===== src/rtl/axis_extremum_pkg.sv =====
// Shared types and helpers for the extremum averager: pair/result layouts,
// frame FSM states and the stage-1 peak-to-peak / midpoint arithmetic.
package axis_extremum_pkg;

  localparam int HW = 16;

  typedef struct packed {
    logic signed [HW-1:0] max;
    logic signed [HW-1:0] min;
  } extremum_pair_t;

  typedef struct packed {
    logic signed [HW-1:0] offset;
    logic [HW-1:0]        amplitude;
  } result_t;

  typedef enum logic [1:0] {
    ST_IDLE  = 2'd0,
    ST_ACCUM = 2'd1,
    ST_FLUSH = 2'd2
  } state_t;

  // An inverted pair (max < min) contributes no amplitude.
  function automatic logic [HW:0] peak_to_peak(input extremum_pair_t p);
    logic [HW:0] d;
    d = {p.max[HW-1], p.max} - {p.min[HW-1], p.min};
    if (p.max < p.min) begin
      return {(HW+1){1'b0}};
    end else begin
      return d;
    end
  endfunction

  function automatic logic signed [HW:0] mid_sum(input extremum_pair_t p);
    return $signed({p.max[HW-1], p.max}) + $signed({p.min[HW-1], p.min});
  endfunction

  function automatic logic [4:0] clamp_lc(input logic [4:0] req, input logic [4:0] lim);
    if (req > lim) begin
      return lim;
    end else begin
      return req;
    end
  endfunction

endpackage


===== src/rtl/axis_extremum_averager_holder.sv =====
// Output register for the averager: holds a result until accepted and flags
// a pending result being replaced by a newer one.
module axis_result_holder
  import axis_extremum_pkg::*;
(
  input  logic    clk,
  input  logic    rst,
  input  logic    load,
  input  result_t load_data,
  input  logic    ready,
  output result_t data,
  output logic    valid,
  output logic    overrun
);

  // Result register with valid/ready hold and overwrite detection
  always_ff @(posedge clk or posedge rst) begin
    if (rst) begin
      data    <= '0;
      valid   <= 1'b0;
      overrun <= 1'b0;
    end else if (load) begin
      data    <= load_data;
      valid   <= 1'b1;
      overrun <= valid && !ready;
    end else begin
      overrun <= 1'b0;
      if (ready) begin
        valid <= 1'b0;
      end
    end
  end

endmodule


===== src/rtl/axis_extremum_averager.sv =====
// Averages 2^log_count {max,min} pairs into one {offset, amplitude} AXIS word.
// Optional peak-amplitude tracker enabled by defining AXIS_EXTREMUM_PEAK_HOLD_EN.
module axis_extremum_averager
  import axis_extremum_pkg::*;
#(
  parameter int AXIS_TDATA_WIDTH = 32,
  parameter int MAX_LOG_COUNT    = 16
) (
  input  logic                        aclk,
  input  logic                        areset,
  input  logic [4:0]                  log_count,
  input  logic [AXIS_TDATA_WIDTH-1:0] S_AXIS_tdata,
  input  logic                        S_AXIS_tvalid,
  output logic                        S_AXIS_tready,
  output logic [AXIS_TDATA_WIDTH-1:0] M_AXIS_tdata,
  output logic                        M_AXIS_tvalid,
  input  logic                        M_AXIS_tready,
  output logic                        overrun
`ifdef AXIS_EXTREMUM_PEAK_HOLD_EN
  ,
  input  logic                        clear_peak,
  output logic [HW-1:0]               peak_amplitude
`endif
);

  localparam int         ACC_W  = HW + 1 + MAX_LOG_COUNT;
  localparam logic [4:0] MAX_LC = 5'(MAX_LOG_COUNT);

  extremum_pair_t            in_pair_s;
  logic                      s_ready_r;
  logic                      s_fire_s;
  logic                      s1_valid_r;
  logic [HW:0]               s1_pp_r;
  logic signed [HW:0]        s1_mid_r;
  logic [4:0]                s1_lc_r;
  state_t                    state_r;
  logic [4:0]                lc_r;
  logic [MAX_LOG_COUNT-1:0]  count_r;
  logic [MAX_LOG_COUNT-1:0]  count_next_s;
  logic [MAX_LOG_COUNT-1:0]  last_idx_s;
  logic [ACC_W-1:0]          acc_pp_r;
  logic signed [ACC_W-1:0]   acc_mid_r;
  logic [5:0]                shift_s;
  logic [ACC_W-1:0]          amp_full_s;
  logic signed [ACC_W-1:0]   off_full_s;
  logic                      flush_s;
  result_t                   result_s;
  result_t                   hold_data_s;

  assign in_pair_s     = S_AXIS_tdata;
  assign s_fire_s      = S_AXIS_tvalid && s_ready_r;
  assign S_AXIS_tready = s_ready_r;

  // Stage 1: per-pair arithmetic, with the frame length sampled at handshake
  always_ff @(posedge aclk or posedge areset) begin
    if (areset) begin
      s_ready_r  <= 1'b0;
      s1_valid_r <= 1'b0;
      s1_pp_r    <= '0;
      s1_mid_r   <= '0;
      s1_lc_r    <= 5'd0;
    end else begin
      s_ready_r  <= 1'b1;
      s1_valid_r <= s_fire_s;
      if (s_fire_s) begin
        s1_pp_r  <= peak_to_peak(in_pair_s);
        s1_mid_r <= mid_sum(in_pair_s);
        s1_lc_r  <= clamp_lc(log_count, MAX_LC);
      end
    end
  end

  assign count_next_s = count_r + MAX_LOG_COUNT'(1);
  assign last_idx_s   = ~({MAX_LOG_COUNT{1'b1}} << lc_r);
  assign shift_s      = {1'b0, lc_r} + 6'd1;
  assign amp_full_s   = acc_pp_r >> shift_s;
  assign off_full_s   = acc_mid_r >>> shift_s;
  assign flush_s      = (state_r == ST_FLUSH);

  // Result fields fit HW bits exactly because the mean of halves stays in range
  always_comb begin
    result_s           = '0;
    result_s.offset    = off_full_s[HW-1:0];
    result_s.amplitude = amp_full_s[HW-1:0];
  end

  // Frame FSM: a pair seen in ST_FLUSH opens the next frame in the same cycle
  always_ff @(posedge aclk or posedge areset) begin
    if (areset) begin
      state_r   <= ST_IDLE;
      lc_r      <= 5'd0;
      count_r   <= '0;
      acc_pp_r  <= '0;
      acc_mid_r <= '0;
    end else begin
      case (state_r)
        ST_IDLE, ST_FLUSH: begin
          if (s1_valid_r) begin
            lc_r      <= s1_lc_r;
            count_r   <= '0;
            acc_pp_r  <= ACC_W'(s1_pp_r);
            acc_mid_r <= ACC_W'(s1_mid_r);
            state_r   <= (s1_lc_r == 5'd0) ? ST_FLUSH : ST_ACCUM;
          end else begin
            count_r   <= '0;
            acc_pp_r  <= '0;
            acc_mid_r <= '0;
            state_r   <= ST_IDLE;
          end
        end
        ST_ACCUM: begin
          if (s1_valid_r) begin
            acc_pp_r  <= acc_pp_r + ACC_W'(s1_pp_r);
            acc_mid_r <= acc_mid_r + ACC_W'(s1_mid_r);
            count_r   <= count_next_s;
            if (count_next_s == last_idx_s) begin
              state_r <= ST_FLUSH;
            end
          end
        end
        default: begin
          state_r <= ST_IDLE;
        end
      endcase
    end
  end

  axis_result_holder u_holder (
    .clk       (aclk),
    .rst       (areset),
    .load      (flush_s),
    .load_data (result_s),
    .ready     (M_AXIS_tready),
    .data      (hold_data_s),
    .valid     (M_AXIS_tvalid),
    .overrun   (overrun)
  );

  assign M_AXIS_tdata = hold_data_s;

`ifdef AXIS_EXTREMUM_PEAK_HOLD_EN
  logic [HW-1:0] peak_r;

  // Peak tracker: a result loaded alongside a clear still registers
  always_ff @(posedge aclk or posedge areset) begin
    if (areset) begin
      peak_r <= '0;
    end else if (flush_s) begin
      if (clear_peak || (result_s.amplitude > peak_r)) begin
        peak_r <= result_s.amplitude;
      end
    end else if (clear_peak) begin
      peak_r <= '0;
    end
  end

  assign peak_amplitude = peak_r;
`endif

endmodule


===== config.mk =====
export PLATFORM = asap7
export DESIGN_NAME = axis_extremum_averager
export DESIGN_NICKNAME = d
export VERILOG_FILES = /design/src/rtl/axis_extremum_pkg.sv /design/src/rtl/axis_extremum_averager_holder.sv /design/src/rtl/axis_extremum_averager.sv
export SDC_FILE = /design/constraint.sdc
export NUM_CORES = 1
export LEC_CHECK = 0
export BUFFER_PORTS_ARGS = -buffer_cell BUFx2_ASAP7_75t_R
export CAP_MARGIN = 20
export CORE_ASPECT_RATIO = 1.5
export CORE_MARGIN = 0.75
export CORE_UTILIZATION = 64
export CORNER = TC
export DETAILED_ROUTE_END_ITERATION = 7
export PLACE_DENSITY = 0.91
export SYNTH_ARGS = -nofsm -noshare
export SYNTH_HDL_FRONTEND = slang
export SYNTH_SLANG_ARGS = --single-unit

===== constraint.sdc =====
# times in ps, capacitances in fF
create_clock -name aclk -period 620 [get_ports aclk]
set_input_delay 93 -clock aclk [delete_from_list [all_inputs] [get_ports aclk]]
set_output_delay 93 -clock aclk [all_outputs]
set_load 10 [all_outputs]

==> results by group <==
Global routing
  – Tot GR Track Use: 0.147
  – Vias in the first global route: 18500
  – Grt total ovfl: 0
  – First-pass GRT wire length: 9030 µm
  – Largest net degree at the start of global routing: 81

Routing
  – Drt pass-1 iters: 6
  – M3 wire len: 3280 µm
  – Post-route ant nets: 0
  – Routed length on M4: 619 µm
  – WL/cell: 2.37 µm
  – Wl on M2: 1670 µm
  – Via count: 20700
  – Drt first-iter violations: 570
  – Via density: 8.57
  – Drt drc: 0
  – Post-Route WL: 5720 µm

Run status
  – Status: finished clean

Worst setup path
  – Critical Path AT: 549 ps
  – CP max-delay cell: DFFASRHQNx1
  – Most frequent cell on the critical path: AND2x2
  – WS Path Type: reg2reg
  – Worst path max stage delay: 73 ps
  – Startpoint Class: flip-flop
  – Crit end category: flip-flop
  – Critical path data required time: 684 ps
  – R2r setup slk: 135 ps
  – CP max FO: 15
  – Critical path cell sequence: OR2x2 -> INVx1 -> FAx1 -> MAJx2 -> OAI21x1 -> AO211x2 -> NAND3x1 -> AO21x1 -> AND2x2 -> OR5x1 -> XOR2x2 -> AND2x2

Clock network
  – Postcts setup bufs: 0
  – Worst-skew pair later-pin latency: 85 ps
  – CTS clk-pin slew, worst paths: 15 ps
  – CTS tree: done
  – CTS Root Buffer Type: BUFx8
  – TritonCTS buffer count: 17
  – Hold_buf cts: 0
  – Cts repair resizes: 0
  – Htree depth: 4
  – Clock buffer depth: 2
  – CTS Sinks: 163

Cells and area
  – Post-route cell area: 269 µm²
  – Fill cell count: 1931
  – Nets: 2270
  – Fraction of layout cells with a size suffix above 1: 0.375
  – P&R area growth vs syn: 6.19%
  – Antenna Cells: 0

Die
  – Core area: 394 µm²
  – Top Ports: 76
  – Die X: 17.8 µm
  – Row count: 90
  – Die area: 459 µm²
  – Initial core utilization: 0.644
  – Die H: 25.9 µm

Place
  – Buffers on Ports: 75
  – Placer Congestion: 0.610
  – Post-DP HPWL: 4240 µm
  – Post-DP Area: 260 µm²

Synth
  – Post-Synthesis Cells: 2125
  – Synth Cell Area: 254 µm²
  – Area leader, netlist: DFFASRHQNx1
  – Avg Inst Size Synth: 0.119 µm²
  – Synth cell types: 48
  – Yosys reg bits: 163
  – Synth area leaders: DFFASRHQNx1, AO21x1, AND2x2
  – YS warnings: 1
  – Yosys top cell area share: 0.244
  – Ys async rst share: 1.00
  – Sequential area share after synthesis: 0.244
  – Synth Flop Type: DFFASRHQNx1

STA
  – Worst Skew: 10.0 ps
  – RSZ-0062 raised after global routing: no
  – TNS Setup: 0 ps
  – Final setup fails: 0
  – Post-layout min period: 485 ps
  – Rel. slew slack: 0.294
  – Hold Slack: 18.1 ps
  – Fmax: 2060 MHz
  – Fin crit share: 0.783
  – Max-slew violations: 0
  – Final hold violation count: 0
  – Slew @ Worst Pin: 226 ps

Power and ir drop
  – Static Leakage: 0.204 µW
  – Sw power: 1400 µW
  – Power density cells: 11100 nW/µm²
  – Gate power share: 0.691
  – Pint: 1600 µW
  – Sequential share of power: 0.184
  – Maximum VDD drop: 6.43 mV
  – Sw Ratio: 0.467
  – Pwr Total: 3000 µW
  – Clock network power share: 0.125

Min path
  – Worst hold path class: in2reg

Job
  – Max Cap Viol: 0
sequential cells by signal, summed over array words and instances (netlist names), 2 cells and up:
signal / cells
lc_r: 5
count_r: 16
s1_pp_r: 16
s1_lc_r: 5
acc_pp_r: 33
acc_mid_r: 33
s1_mid_r: 17
state_r: 2
u_holder.data: 32
logic make-up after synthesis:
kind of cell    synth area share
compound gates             0.315
xor+xnor                  0.0748
fa+ha+maj                 0.0294
buf+inv                   0.0860
flops                      0.244
other cells             0.000172
simple gates               0.251
power groups by stage:
stage	Clock, µW	Combinational, µW	Sequential, µW
final	376	2070	552
after floorplan	0	2010	426
after detailed placement	0	2030	551
after CTS	375	2040	546
after global placement	0	2000	546
after global routing	386	2140	558
cell usage in the layout (no fill, tap or decap), types with 15 or more instances in the layout:
cell / count
AOI22x1: 15
OA21x2: 131
BUFx16f: 16
OA211x2: 106
XOR2x2: 50
AO21x1: 225
DFFASRHQNx1: 163
NAND2x1: 124
BUFx2: 75
AO32x1: 44
XNOR2x2: 65
AND2x2: 163
TIEHIx1: 164
AND3x1: 61
OAI21x1: 55
OR3x1: 119
AOI21x1: 35
OR4x1: 30
OR2x2: 93
AO221x1: 25
OAI22x1: 25
BUFx3: 22
NOR2x1: 53
MAJx2: 49
INVx1: 184
AND4x1: 27
OR5x1: 17
per-layer routing:
metal / share of wire / global-route usage / vias up
M7: 0 / 0 / -
M6: 0.00017 / 0 / 0
M5: 0.026 / 0.0305 / 4
M4: 0.11 / 0.0242 / 181
M3: 0.57 / 0.355 / 1717
M2: 0.29 / 0.293 / 11300
M1: - / - / 7533
critical path, delay by kind of cell (launching register included):
kind,cells,cell delay [ps]
simple gates,5,172
compound gates,3,89
flops,1,73
fa+ha+maj,2,73
xor+xnor,1,40
buf+inv,1,13
worst paths after layout:
| check | start | end | cells past startpoint |
|---|---|---|---|
| max | s1_pp_r[0] | acc_pp_r[28] | 12 |
| min | M_AXIS_tready | u_holder.valid | 2 |
| max reg2reg | s1_pp_r[0] | acc_pp_r[28] | 12 |
| min reg2reg | u_holder.data[22] | u_holder.data[22] | 1 |
| max in group asynchronous | areset | s1_lc_r[2] | 3 |
| min in group asynchronous | areset | S_AXIS_tready | 2 |
synthesized netlist by cell type, types with 4 or more instances:
master         n
AND2x2       163
AND3x1        61
AND4x1        27
AND5x1         8
AO211x2        7
AO21x1       225
AO221x1       25
AO222x2        5
AO22x1         7
AO31x2         7
AO32x1        44
AOI21x1       35
AOI22x1       15
BUFx2        179
DFFASRHQNx1  163
FAx1           5
INVx1        189
MAJx2         49
NAND2x1      124
NOR2x1        53
NOR3x1         4
OA211x2      106
OA21x2       131
OA22x2        14
OAI21x1       55
OAI22x1       25
OR2x2         93
OR3x1        119
OR4x1         30
OR5x1         17
XNOR2x2       65
XOR2x2        50
layout make-up:
cell class                      instances  area (µm²)  share of cell area
Tie cell                              164        7.17              0.0266
Clock buffer                           18        5.51              0.0205
Timing Repair Buffer                  100        7.83              0.0291
Tap cell                              180        5.25              0.0195
Inverter                              189        8.37              0.0311
Clock inverter                         14        3.43              0.0127
Multi-Input combinational cell       1589         170               0.631
Sequential cell                       163        61.8               0.229
through the flow:
step           instances  utilization  worst slack, ps
3_5_place_dp        2385        0.661             82.4
2_1_floorplan       2288            -             83.5
3_3_place_gp        2385        0.661             87.0
4_1_cts             2417        0.684              141
5_1_grt             2417        0.684              124
6_report            2417        0.684              135
(Power assumes the default switching activity.)
